<file path="src/rtl/sram_bus_bridge.sv">
// sram_bus_bridge: validates byte/half/word host requests and issues lane-aligned single-cycle SRAM accesses
module sram_bus_bridge #(
  parameter int ADDR_W      = 13,
  parameter int DEPTH_BYTES = 8192,
  parameter int ERR_CNT_W   = 8
) (
  input  logic                 clk,
  input  logic                 rst,
  input  logic                 req_valid,
  output logic                 req_ready,
  input  logic                 req_write,
  input  logic [1:0]           req_size,
  input  logic [ADDR_W-1:0]    req_addr,
  input  logic [31:0]          req_wdata,
  output logic                 rsp_valid,
  input  logic                 rsp_ready,
  output logic [31:0]          rsp_rdata,
  output logic                 rsp_err,
  output logic                 sram_req,
  output logic                 sram_we,
  output logic [3:0]           sram_be,
  output logic [ADDR_W-1:0]    sram_addr,
  output logic [31:0]          sram_wdata,
  input  logic [31:0]          sram_rdata,
  input  logic                 sram_ready,
  input  logic                 mbist_en,
  input  logic                 ret_en,
  input  logic                 pd_en,
  output logic [ERR_CNT_W-1:0] err_count
);
  typedef enum logic [1:0] {IDLE, ISSUE, CAPTURE, RESP} state_t;
  localparam logic [ADDR_W:0] DEPTH_L = (ADDR_W+1)'(DEPTH_BYTES);
  state_t st, st_nx;
  logic wr;
  logic [1:0] sz;
  logic [ADDR_W-1:0] addr;
  logic [31:0] wdata, sh, rdata_nx, wd;
  logic [3:0] be;
  logic blocked, req_bad, issue, err_set;
  assign blocked = mbist_en | ret_en | !pd_en;
  assign req_bad = (req_size == 2'd3) | (req_size == 2'd1 & req_addr[0]) |
                   (req_size == 2'd2 & req_addr[1:0] != 2'd0) |
                   ({1'b0, req_addr} >= DEPTH_L) | blocked;
  assign issue   = st == ISSUE;
  assign err_set = (st == IDLE & req_valid & req_bad) | (issue & blocked);
  assign sh       = sram_rdata >> {addr[1:0], 3'b000};
  assign rdata_nx = sz == 2'd0 ? {24'd0, sh[7:0]} : sz == 2'd1 ? {16'd0, sh[15:0]} : sh;
  assign be = sz == 2'd0 ? 4'b0001 << addr[1:0] : sz == 2'd1 ? 4'b0011 << addr[1:0] : 4'b1111;
  assign wd = sz == 2'd0 ? {4{wdata[7:0]}} : sz == 2'd1 ? {2{wdata[15:0]}} : wdata;
  assign req_ready  = st == IDLE;
  assign rsp_valid  = st == RESP;
  assign sram_req   = issue & !blocked;
  assign sram_we    = issue & wr;
  assign sram_be    = issue ? be : 4'd0;
  assign sram_addr  = issue ? {addr[ADDR_W-1:2], 2'b00} : '0;
  assign sram_wdata = issue ? wd : 32'd0;
  always_comb begin
    st_nx = st;
    unique case (st)
      IDLE:    st_nx = req_valid ? (req_bad ? RESP : ISSUE) : IDLE;
      ISSUE:   st_nx = blocked ? RESP : sram_ready ? (wr ? RESP : CAPTURE) : ISSUE;
      CAPTURE: st_nx = RESP;
      RESP:    st_nx = rsp_ready ? IDLE : RESP;
    endcase
  end
  always_ff @(posedge clk) begin
    if (rst) begin
      st        <= IDLE;
      wr        <= 1'b0;
      sz        <= 2'd0;
      addr      <= '0;
      wdata     <= 32'd0;
      rsp_err   <= 1'b0;
      rsp_rdata <= 32'd0;
      err_count <= '0;
    end else begin
      st <= st_nx;
      if (st == IDLE && req_valid) begin
        wr        <= req_write;
        sz        <= req_size;
        addr      <= req_addr;
        wdata     <= req_wdata;
        rsp_err   <= req_bad;
        rsp_rdata <= 32'd0;
      end
      if (issue && blocked) rsp_err <= 1'b1;
      if (st == CAPTURE) rsp_rdata <= rdata_nx;
      if (err_set && !(&err_count)) err_count <= err_count + 1'b1;
    end
  end
endmodule

</file>
<file path="config.mk">
export PLATFORM = asap7
export DESIGN_NAME = sram_bus_bridge
export DESIGN_NICKNAME = d
export VERILOG_FILES = /design/src/rtl/sram_bus_bridge.sv
export SDC_FILE = /design/constraint.sdc
export NUM_CORES = 1
export LEC_CHECK = 0
export BUFFER_PORTS_ARGS = -buffer_cell BUFx3_ASAP7_75t_R
export CORE_UTILIZATION = 54
export CORNER = TC
export CTS_BUF_LIST = BUFx4_ASAP7_75t_R
export DETAILED_ROUTE_END_ITERATION = 6
export HOLD_SLACK_MARGIN = 3.0
export PLACE_DENSITY = 0.84
export SYNTH_ARGS = -nofsm -noshare
export SYNTH_HDL_FRONTEND = slang
export SYNTH_SLANG_ARGS = --single-unit
export TNS_END_PERCENT = 5
</file>
<file path="constraint.sdc">
# times in ps, capacitances in fF
create_clock -name clk -period 295 [get_ports clk]
set_input_delay 29.5 -clock clk [delete_from_list [all_inputs] [get_ports clk]]
set_output_delay 29.5 -clock clk [all_outputs]
set_load 2 [all_outputs]
</file>
==> impl_results.md, run 1 <==
* Status: finished with violations
* Failing checks: negative setup slack
* Sequential share of the synthesized area at 36.6%
* DR iter-0 viols at roughly 150
* Sw frac at roughly 34%
* Grt ovf at 0
* R2r setup slk at 23 ps
* Fin crit period at 296 ps
* CTS tree: built
* Num rows at 42
* Reg2reg end: err_count[2]$_SDFFE_PP0P_
* Largest net degree at the start of global routing at 52
* Core area at 131 µm²
* Post-Synthesis Cell Area at 72.6 µm²
* Worst setup margin at -1.29 ps
* GRT Overall Usage at 12.2%
* Post-Place Cells at 837
* Gate power share at 39.6%
* Worst setup EP type: primary output
* Post-DRT Antenna Nets at 0
* Syn Area/Cell at 0.120 µm²
* Later-pin clock latency in the skew report at 64 ps
* Area Growth Syn to Fin at 32.0%
* Max VDD drop at between 4 and 5 mV
* GPL Wtd Cong at 0.578
* Power Dens Cells at roughly 11000 nW/µm²
* Main combinational cell family by area after synthesis: compound AO/OA/AOI/OAI gates
* Final Max Slew Viols at 0
* Die Y at 13.6 µm
* Adder-cell share of the synthesized area at 0%
* Simple-gate portion of the synthesized area at 26.3%
* Worst setup SP type: register
* Min-delay worst type: in2reg
* Remaining DRCs at 0
* Final core occ at 73.1%
* Routed vias at 6478
* Syn Inst Count at 605
* Die area at about 180 µm²
* Internal Dissipation at 0.693 mW
* Xor and xnor area share after synthesis at 0%
* Switch Pwr at 0.350 mW
* Finished Layout Cells at 916
* Inserted Diodes at 0
* Fmax at between 3000 and 4000 MHz
* Fin. Hold Viols at 0
* Actual slew at the worst max-slew pin at 109 ps
* Maximum buffer depth of the clock tree at 2
* Netlist cell types at 31
* Synth Register Bits at 91
* Synth warnings at 1
* Hold endpoint: st[1]$_SDFF_PP0_
* First-pass detailed-route iteration total at 4
* Die X at 13.6 µm
* Reg2Reg Launch Point: err_count[1]$_SDFFE_PP0P_
* Starting Density at a little under three fifths
* Crit share post-route at 100%
* Total chip power at 1.04 mW
* Share of layout cells above drive strength 1 at about 54%
* Post-route setup TNS at -3.67 ps
* Max-slew headroom at 65.9%
* Data arrival, critical path at 267 ps
* TritonCTS Buffers at 9
* Nets at 915
* Clock skew at ~3.5 ps
* Worst-path maximum fanout at 16
* Clk sinks at 91
* Area fraction in compound gates after synthesis at between 20% and 30%
* I/O Buffers at 179
* H-tree Lvls at 3
* Register share of total power at 42.7%
* Clock power share at between 10% and 20%
* Vias per cell at about 7.1
* Max cap viols at 0
* Worst hold path depth at 4
* Fin Hold WS at 7.63 ps
* Worst r2r path cells at 5
* Vias in the first global route at 6031
* Wire per inst at slightly above 2 µm
* Hold wc startpoint: sram_ready
* Final Setup Violations at 6
* DPL Wire Length at 1370 µm
* RSZ-0062 raised after global routing: yes
* CP Class: reg2out
* Post-Route WL at 1870 µm
* Worst path required time at 266 ps
* Clock Pin Slew Worst Setup and Hold Paths at between 20 and 30 ps
* Lkg Pwr at between 90 and 100 nW
* Global-route wire length before repair at 2860 µm
* I/O pins at ~180
* Clk Tree Root Cell: BUFx4
cells in the final DEF (no fill, tap or decap), types with 3 or more instances in the layout:
cell type / count
AND2x2: 53
AND3x1: 14
AO21x1: 24
AO22x1: 8
AO32x1: 16
AOI21x1: 18
BUFx2: 57
BUFx3: 188
BUFx4: 10
BUFx6f: 14
DFFHQNx1: 90
INVx1: 73
INVx2: 8
NAND2x1: 63
NOR2x1: 29
OA211x2: 84
OA21x2: 3
OAI21x1: 3
OAI22x1: 8
OR2x2: 20
OR3x1: 26
how the worst max path moves through the flow:
stage / from / slack, ps / end / cells past startpoint
2_1_floorplan: err_count[0]$_SDFFE_PP0P_ / 41 / err_count[2]$_SDFFE_PP0P_ / 5
3_3_place_gp: err_count[2]$_SDFFE_PP0P_ / 37 / err_count[2]$_SDFFE_PP0P_ / 5
3_5_place_dp: err_count[2]$_SDFFE_PP0P_ / 31 / err_count[2]$_SDFFE_PP0P_ / 5
4_1_cts: sz[0]$_SDFFE_PP0P_ / -0.8 / sram_wdata[31] / 5
5_1_grt: sz[0]$_SDFFE_PP0P_ / -10 / sram_wdata[31] / 5
6_report: sz[0]$_SDFFE_PP0P_ / -1 / sram_wdata[24] / 5
through the flow:
stage / cell area (µm²) / setup WS [ps]
2_1_floorplan: 72.6 / 40.8
3_3_place_gp: 88.8 / 36.7
3_5_place_dp: 88.8 / 31.0
4_1_cts: 94.8 / -0.833
5_1_grt: 95.8 / -10.0
6_report: 95.8 / -1.29
timing repair:
item | CTS | global route
cloned | 1 | 0
hold buffers | 49 | 8
gates resized for setup | 23 | 8
setup endpoints to repair | 38 | 37
pin swaps | 3 | 1
endpoints found under the hold margin | 59 | 8
setup buffers | 5 | 0
cell usage after synthesis:
master | number | area share (%)
AND2x2 | 54 | 6.5
AND3x1 | 14 | 1.7
AND3x2 | 1 | 0.14
AND4x1 | 1 | 0.14
AND5x1 | 1 | 0.16
AO21x1 | 24 | 2.9
AO21x2 | 1 | 0.14
AO221x1 | 2 | 0.40
AO22x1 | 8 | 1.4
AO31x2 | 2 | 0.64
AO32x1 | 16 | 2.6
AOI211x1 | 1 | 0.24
AOI21x1 | 18 | 2.9
BUFx2 | 48 | 4.8
BUFx3 | 2 | 0.24
BUFx6f | 1 | 0.20
DFFHQNx1 | 91 | 37
INVx1 | 76 | 4.6
NAND2x1 | 65 | 7.8
NOR2x1 | 29 | 3.5
NOR3x1 | 1 | 0.22
OA211x2 | 84 | 13
OA21x2 | 3 | 0.42
OAI21x1 | 3 | 0.48
OAI22x1 | 8 | 1.6
OR2x2 | 20 | 2.4
OR3x1 | 26 | 3.1
OR3x2 | 1 | 0.14
OR4x1 | 2 | 0.28
OR5x1 | 1 | 0.16
TIELOx1 | 1 | 0.060
final cells by class:
type	instances	area (µm²)
Clock buffer	9	0.919
Clock inverter	7	0.437
Fill cell	638	35.2
Inverter	76	3.37
Multi-Input combinational cell	386	39.1
Sequential cell	91	26.6
Tap cell	84	2.45
Tie cell	2	0.0875
Timing Repair Buffer	261	22.9
registers in the layout, indices dropped and copies added, names as in the netlist:
signal,cells
sz,2
rsp_err,1
st,2
rsp_rdata,32
wdata,32
addr,13
err_count,8
wr,1
power groups by stage:
stage               registers (mW)  clock network (mW)  logic, mW
floorplan                    0.458                   0      0.289
global placement             0.461                   0      0.376
detailed placement           0.461                   0      0.380
CTS                          0.445               0.187      0.405
global route                 0.447               0.198      0.429
finish                       0.446               0.184      0.413
cells by family (layout without fill, tap and decap cells):
kind of cell	after synthesis	in the layout
and+or+nand+nor	216	216
AOI/OAI and AO/OA	170	170
buffers and inverters	127	353
DFF	91	91
other	1	2
critical path: stages (launching register included):
cell and delay [ps]:
DFFHQNx1 72, BUFx6f 33, NOR2x1 14, AO21x1 26, OA211x2 34, BUFx6f 19
layer usage:
| metal | wire length (µm) | GRT usage (%) |
|---|---|---|
| M2 | 631 | 25.8 |
| M3 | 891 | 24.4 |
| M4 | 250 | 5.19 |
| M5 | 96 | 4.32 |
| M6 | 0 | 0 |
| M7 | 0 | 0 |
Power figures use the tool's default switching activity.
==> run 2: changes to the inputs <==
==> constraint.sdc (replaced) <==
# times in ps, capacitances in fF
create_clock -name clk -period 360 [get_ports clk]
set_input_delay 36 -clock clk [delete_from_list [all_inputs] [get_ports clk]]
set_output_delay 36 -clock clk [all_outputs]
set_load 2 [all_outputs]
==> run 2 against run 1 <==
Against the previous run:
- the run now ends clean
- first-iteration DRC count down 21%
- clock power down 18%
- clock-buffer cell count up 1
- design area down 2.8%
- total power fell by 20%
- worst hold slack better by 3.6 ps
- critical endpoint is now sram_req
- highest routed layer unchanged
==> impl_results.md, run 2 (synthesis gave the netlist of run 1 again) <==
* Status: complete, no violations
* Wire per inst at 2.07 µm (+1.4%)
* Starting Density at 55.4% (unchanged)
* Die area at 185 µm² (unchanged)
* Worst path required time at 324 ps (+58 ps)
* Final Setup Violations at 0 (-6)
* Inserted Diodes at 0 (unchanged)
* Hold wc startpoint: sram_rdata[30]
* TritonCTS Buffers at 9 (unchanged)
* Worst setup EP type: primary output
* Core area at 131 µm² (unchanged)
* Most frequent cells in the layout: BUFx3 (186), DFFHQNx1 (90), OA211x2 (84)
* Post-Route WL at 1850 µm (-1.1%)
* Commonest non-fill, non-tap cell in the layout: BUFx3
* DPL Wire Length at 1390 µm (+1.5%)
* Min-delay worst type: in2reg
* Die X at 13.6 µm (unchanged)
* Max-slew headroom at 60.3% (-5.6 points)
* Clk sinks at 91 (unchanged)
* Clk Tree Root Cell: BUFx4
* Design area at 93.2 µm² (-2.8%)
* Worst setup SP type: register
* Lkg Pwr at 90.8 nW (-4.7%)
* Fin crit period at 339 ps
* Post-DRT Antenna Nets at 0 (unchanged)
* Final Max Slew Viols at 0 (unchanged)
* # fillers at 681 (+6.7%)
* Fmax at 2950 MHz
* Data arrival, critical path at 303 ps (+36 ps)
* Later-pin clock latency in the skew report at 64 ps (about the same)
* Share of layout cells above drive strength 1 at 52.5% (-1.4 points)
* Post-Place Cells at 829 (-0.96%)
* Max VDD drop at 3.28 mV (-23%)
* GRT Overall Usage at 12.3% (+0.058 points)
* WL M2 at 650 µm (+3.0%)
* Crit share post-route at 94.1%
* Fin. Hold Viols at 0 (unchanged)
* Clock skew at 3.61 ps (+0.0939 ps)
* Global-route wire length before repair at 2880 µm (+0.73%)
* Remaining DRCs at 0 (unchanged)
* First-pass detailed-route iteration total at 3 (-1)
* Post-route setup TNS at 0 ps (+3.67 ps)
* Clock Pin Slew Worst Setup and Hold Paths at 26 ps (about the same)
* Die Y at 13.6 µm (unchanged)
* DR iter-0 viols at 117 (-21%)
* I/O pins at 182 (unchanged)
* R2r setup slk at 79 ps (+56 ps)
* Nets at 893 (-2.4%)
* M4 wire len at 256 µm (+2.4%)
* Crit path launch: st[0]$_SDFF_PP0_
* Reg2Reg Launch Point: st[0]$_SDFF_PP0_
* Actual slew at the worst max-slew pin at 127 ps (+17.9 ps)
* Finished Layout Cells at 893 (-2.5%)
* Largest net degree at the start of global routing at 54 (+3.8%)
* Worst-path maximum fanout at 14 (-2)
* Total chip power at 0.837 mW (-20%)
* H-tree Lvls at 3 (unchanged)
* CP Class: reg2out
* Maximum buffer depth of the clock tree at 2 (unchanged)
* RSZ-0062 raised after global routing: no
* Fin Hold WS at 11.2 ps (+3.56 ps)
* Num rows at 42 (unchanged)
* Area Growth Syn to Fin at 28.4%
* Max cap viols at 0 (unchanged)
* Routed vias at 6425 (-0.82%)
* Vias in the first global route at 5913 (-2.0%)
* GPL Wtd Cong at 0.594 (+2.8%)
* Grt ovf at 0 (unchanged)
* CTS tree: built
* M3 routed WL at 862 µm (-3.3%)
* I/O Buffers at 179 (unchanged)
* Placed Area at 88.1 µm² (-0.72%)
* Largest regs: rsp_rdata: 32 flops, wdata: 32 flops, addr: 13 flops
* Power Dens Cells at 8980 nW/µm² (-17%)
* Vias per cell at 7.19 (+1.7%)
run 2: cell types whose count changed in the layout (fill, tap and decap cells not counted), sizes merged:
| cell | previous run | this run |
|---|---|---|
| BUF | 270 | 249 |
| INV | 83 | 81 |
run 2: per-layer routing:
layer | track usage [%] | vias up | share of wire, %
M1 | - | 2451 | -
M2 | 27.0 | 3342 | 35
M3 | 23.8 | 529 | 47
M4 | 5.56 | 103 | 14
M5 | 3.84 | 0 | 4.3
M6 | 0 | 0 | 0
M7 | 0 | - | 0
run 2: power by group:
group	internal, mW	switching (mW)	leakage (nW)
combinational	0.160	0.159	68.9
sequential	0.343	0.0253	20.3
clock	0.0540	0.0958	1.48
run 2: final cells by class:
| type | count | area (µm²) | share of cell area [%] |
|---|---|---|---|
| Multi-Input combinational cell | 386 | 39.0 | 41.8 |
| Sequential cell | 91 | 26.6 | 28.5 |
| Timing Repair Buffer | 239 | 20.4 | 21.9 |
| Inverter | 76 | 3.37 | 3.61 |
| Tap cell | 84 | 2.45 | 2.63 |
| Clock buffer | 10 | 1.02 | 1.10 |
| Clock inverter | 5 | 0.306 | 0.329 |
| Tie cell | 2 | 0.0875 | 0.0939 |
run 2: metrics by stage:
step	worst slack, ps	utilization, %
6_report	21.2	71.1
5_1_grt	10.9	71.1
4_1_cts	14.7	71.0
3_5_place_dp	53.1	67.3
3_3_place_gp	58.9	67.3
2_1_floorplan	102	-
run 2: worst paths after layout:
kind / endpoint / cells past startpoint
max: sram_req / 5
min: rsp_rdata[30]$_SDFFE_PP0P_ / 3
max reg2reg: wdata[15]$_SDFFE_PP0P_ / 5
min reg2reg: err_count[7]$_SDFFE_PP0P_ / 1
run 2: timing repair:
| item | in CTS | in global routing |
|---|---|---|
| hold buffers | 49 | 0 |
| setup buffers | 0 | 0 |
| resized for setup | 2 | 3 |
| cloned | 0 | 0 |
| hold endpoints to repair | 59 | 0 |
| endpoints found under the setup margin | 37 | 5 |
run 2: worst max-delay path, cell delays in order (launching register included):
cell      delay (ps)
DFFHQNx2          80
INVx2             32
NAND2x1           32
BUFx3             43
NOR2x1            21
BUFx3             23
==> run 3: changes to the inputs <==
--- a/config.mk
+++ b/config.mk
@@ -6,12 +6,15 @@
 export NUM_CORES = 1
 export LEC_CHECK = 0
 export BUFFER_PORTS_ARGS = -buffer_cell BUFx3_ASAP7_75t_R
+export CORE_ASPECT_RATIO = 2
 export CORE_UTILIZATION = 54
 export CORNER = TC
 export CTS_BUF_LIST = BUFx4_ASAP7_75t_R
 export DETAILED_ROUTE_END_ITERATION = 6
 export HOLD_SLACK_MARGIN = 3.0
 export PLACE_DENSITY = 0.84
+export REMOVE_ABC_BUFFERS = 1
+export SLEW_MARGIN = 5
 export SYNTH_ARGS = -nofsm -noshare
 export SYNTH_HDL_FRONTEND = slang
 export SYNTH_SLANG_ARGS = --single-unit
==> run 3 against run 2 <==
Against the previous run:
- maximum frequency shrank 3.5%
- cell count up 4.3%
- largest cell class unchanged
- worst hold slack got worse by 0.82 ps
==> impl_results.md, run 3 (synthesis gave the netlist of run 1 again) <==
* Clock power share at 19.3% (+1.4 points)
* RSZ-0062 raised after global routing: no
* Final Setup Violations at 0 (unchanged)
* Reg2Reg Launch Point: st[1]$_SDFF_PP0_
* Largest regs: rsp_rdata: 32 flops, wdata: 32 flops, addr: 13 flops
* Clock Pin Slew Worst Setup and Hold Paths at 27 ps (about the same)
* Crit share post-route at 97.5% (+3.4 points)
* Post-route setup TNS at 0 ps (unchanged)
* I/O Buffers at 179 (unchanged)
* Die X at 10.2 µm (-25%)
* CTS tree: built
* Later-pin clock latency in the skew report at 66 ps (+2 ps)
* Status: complete, no violations
* Core area at 132 µm² (+0.80%)
* Hold endpoint: rsp_rdata[25]$_SDFFE_PP0P_
* Hold wc startpoint: sram_rdata[25]
* Worst setup SP type: register
* Inserted Diodes at 0 (unchanged)
* Sw frac at 33.8% (+0.36 points)
* Actual slew at the worst max-slew pin at 160 ps (+32.3 ps)
* Vias in the first global route at 6160 (+4.2%)
* GRT Overall Usage at 12.2% (-0.070 points)
* TritonCTS Buffers at 9 (unchanged)
* Clk sinks at 91 (unchanged)
* Max VDD drop at 2.73 mV (-17%)
* Fin. Hold Viols at 0 (unchanged)
* Vias per cell at 6.81 (-5.3%)
* Post-DRT Antenna Nets at 0 (unchanged)
* Die area at 188 µm² (+1.5%)
* M3 routed WL at 1030 µm (+20%)
* Placed Area at 89.2 µm² (+1.2%)
* M4 wire len at 187 µm (-27%)
* I/O pins at 182 (unchanged)
* Post-CTS Setup Bufs at 0 (unchanged)
* Fin crit period at 351 ps (+12.2 ps)
* Reg2reg end: rsp_rdata[29]$_SDFFE_PP0P_
* Largest net degree at the start of global routing at 60 (+11%)
* Routed vias at 6341 (-1.3%)
* R2r setup slk at 71 ps (-8 ps)
* DPL Wire Length at 1450 µm (+4.6%)
* Commonest non-fill, non-tap cell in the layout: BUFx3
* Area Growth Syn to Fin at 29.8%
* Design area at 94.2 µm² (+1.1%)
* Clock skew at 4.58 ps (+0.979 ps)
* Share of layout cells above drive strength 1 at 52.4% (-0.13 points)
* Starting Density at 55.0% (-0.44 points)
* Min-delay worst type: in2reg
* CP Class: reg2out
* Worst setup EP type: primary output
* Maximum buffer depth of the clock tree at 2 (unchanged)
* Nets at 894 (+0.11%)
* Worst r2r path cells at 5 (unchanged)
* Register share of total power at 43.2% (-0.9 points)
* Data arrival, critical path at 315 ps (+12 ps)
* Most frequent cells in the layout: BUFx3 (189), DFFHQNx1 (90), OA211x2 (84)
* Num rows at 60 (+43%)
* Remaining DRCs at 0 (unchanged)
* Grt ovf at 0 (unchanged)
* Worst hold path depth at 3 (unchanged)
* Power Dens Cells at 9020 nW/µm² (+0.47%)
* Worst-path maximum fanout at 26 (+12)
* Switch Pwr at 0.287 mW (+2.7%)
* Global-route wire length before repair at 2890 µm (+0.24%)
* Max-slew headroom at 50.1% (-10 points)
* Internal Dissipation at 0.563 mW (+1.1%)
* First-pass detailed-route iteration total at 4 (+1)
* Lkg Pwr at 90.7 nW (-0.11%)
* DR iter-0 viols at 179 (+53%)
* H-tree Lvls at 3 (unchanged)
* Fmax at 2850 MHz (-3.5%)
* Max cap viols at 0 (unchanged)
* Wire per inst at 2.02 µm (-2.3%)
* Final Max Slew Viols at 0 (unchanged)
* Gate power share at 37.5% (-0.5 points)
* Die Y at 18.4 µm (+35%)
* Post-Route WL at 1880 µm (+1.9%)
* Worst path required time at 324 ps (about the same)
* Clk Tree Root Cell: BUFx4
* WL M2 at 550 µm (-15%)
* GPL Wtd Cong at 0.569 (-4.1%)
## run 3: cell count changes in the layout (fill, tap and decap cells not counted), sizes merged
cell,previous run,this run
BUF,249,251
## run 3: area by class of cell
type / instances / area, µm²
clock inverters: 5 / 0.365
repair buffers: 240 / 20.4
well taps: 120 / 3.50
fillers: 678 / 37.8
inverters: 76 / 3.35
tie cells: 2 / 0.0875
clock buffers: 11 / 1.12
multi-input cells: 386 / 38.9
flip-flops and latches: 91 / 26.6
## run 3: worst max-delay path by stage
stage	start	endpoint	slack (ps)
floorplan	st[1]$_SDFF_PP0_	st[1]$_SDFF_PP0_	-93
global placement	st[0]$_SDFF_PP0_	sram_wdata[15]	57
detailed placement	st[0]$_SDFF_PP0_	sram_wdata[11]	49
CTS	st[0]$_SDFF_PP0_	sram_wdata[15]	12
global route	st[0]$_SDFF_PP0_	sram_wdata[12]	1
finish	st[0]$_SDFF_PP0_	sram_wdata[12]	9
## run 3: per-layer routing
layer / track usage [%] / vias to the layer above / part of all wire, %
M1: - / 2454 / -
M2: 21.5 / 3329 / 29
M3: 27.9 / 432 / 55
M4: 4.57 / 124 / 9.9
M5: 4.97 / 2 / 6.0
M6: 0 / 0 / 0
M7: 0 / - / 0
## run 3: through the flow
step                instances  hold slack [ps]  total power [mW]  setup WS [ps]  utilization [%]
finish                    931             10.4             0.850           9.00             71.3
global route              931             5.38             0.873           1.18             71.3
CTS                       931             8.54             0.850           12.1             71.3
detailed placement        866             57.6             0.688           49.1             67.5
global placement          866             56.3             0.684           56.6             67.5
floorplan                 555             30.7             0.596          -92.8                -
## run 3: power groups by stage
| stage | clock [mW] | sequential [mW] | combinational (mW) |
|---|---|---|---|
| 2_1_floorplan | 0 | 0.389 | 0.208 |
| 3_3_place_gp | 0 | 0.379 | 0.304 |
| 5_1_grt | 0.172 | 0.369 | 0.332 |
| 6_report | 0.164 | 0.367 | 0.319 |
| 3_5_place_dp | 0 | 0.380 | 0.308 |
| 4_1_cts | 0.164 | 0.367 | 0.318 |
## run 3: worst max-delay path, stage by stage, from the launching register on
cell	delay, ps
DFFHQNx2	81
INVx2	33
AND2x2	54
OA211x2	57
BUFx3	22
## run 3: repair_timing
| action | CTS | global route |
|---|---|---|
| setup endpoints to repair | 38 | 0 |
| gates resized for setup | 2 | 0 |
| hold buffers | 49 | 0 |
| endpoints found under the hold margin | 59 | 0 |
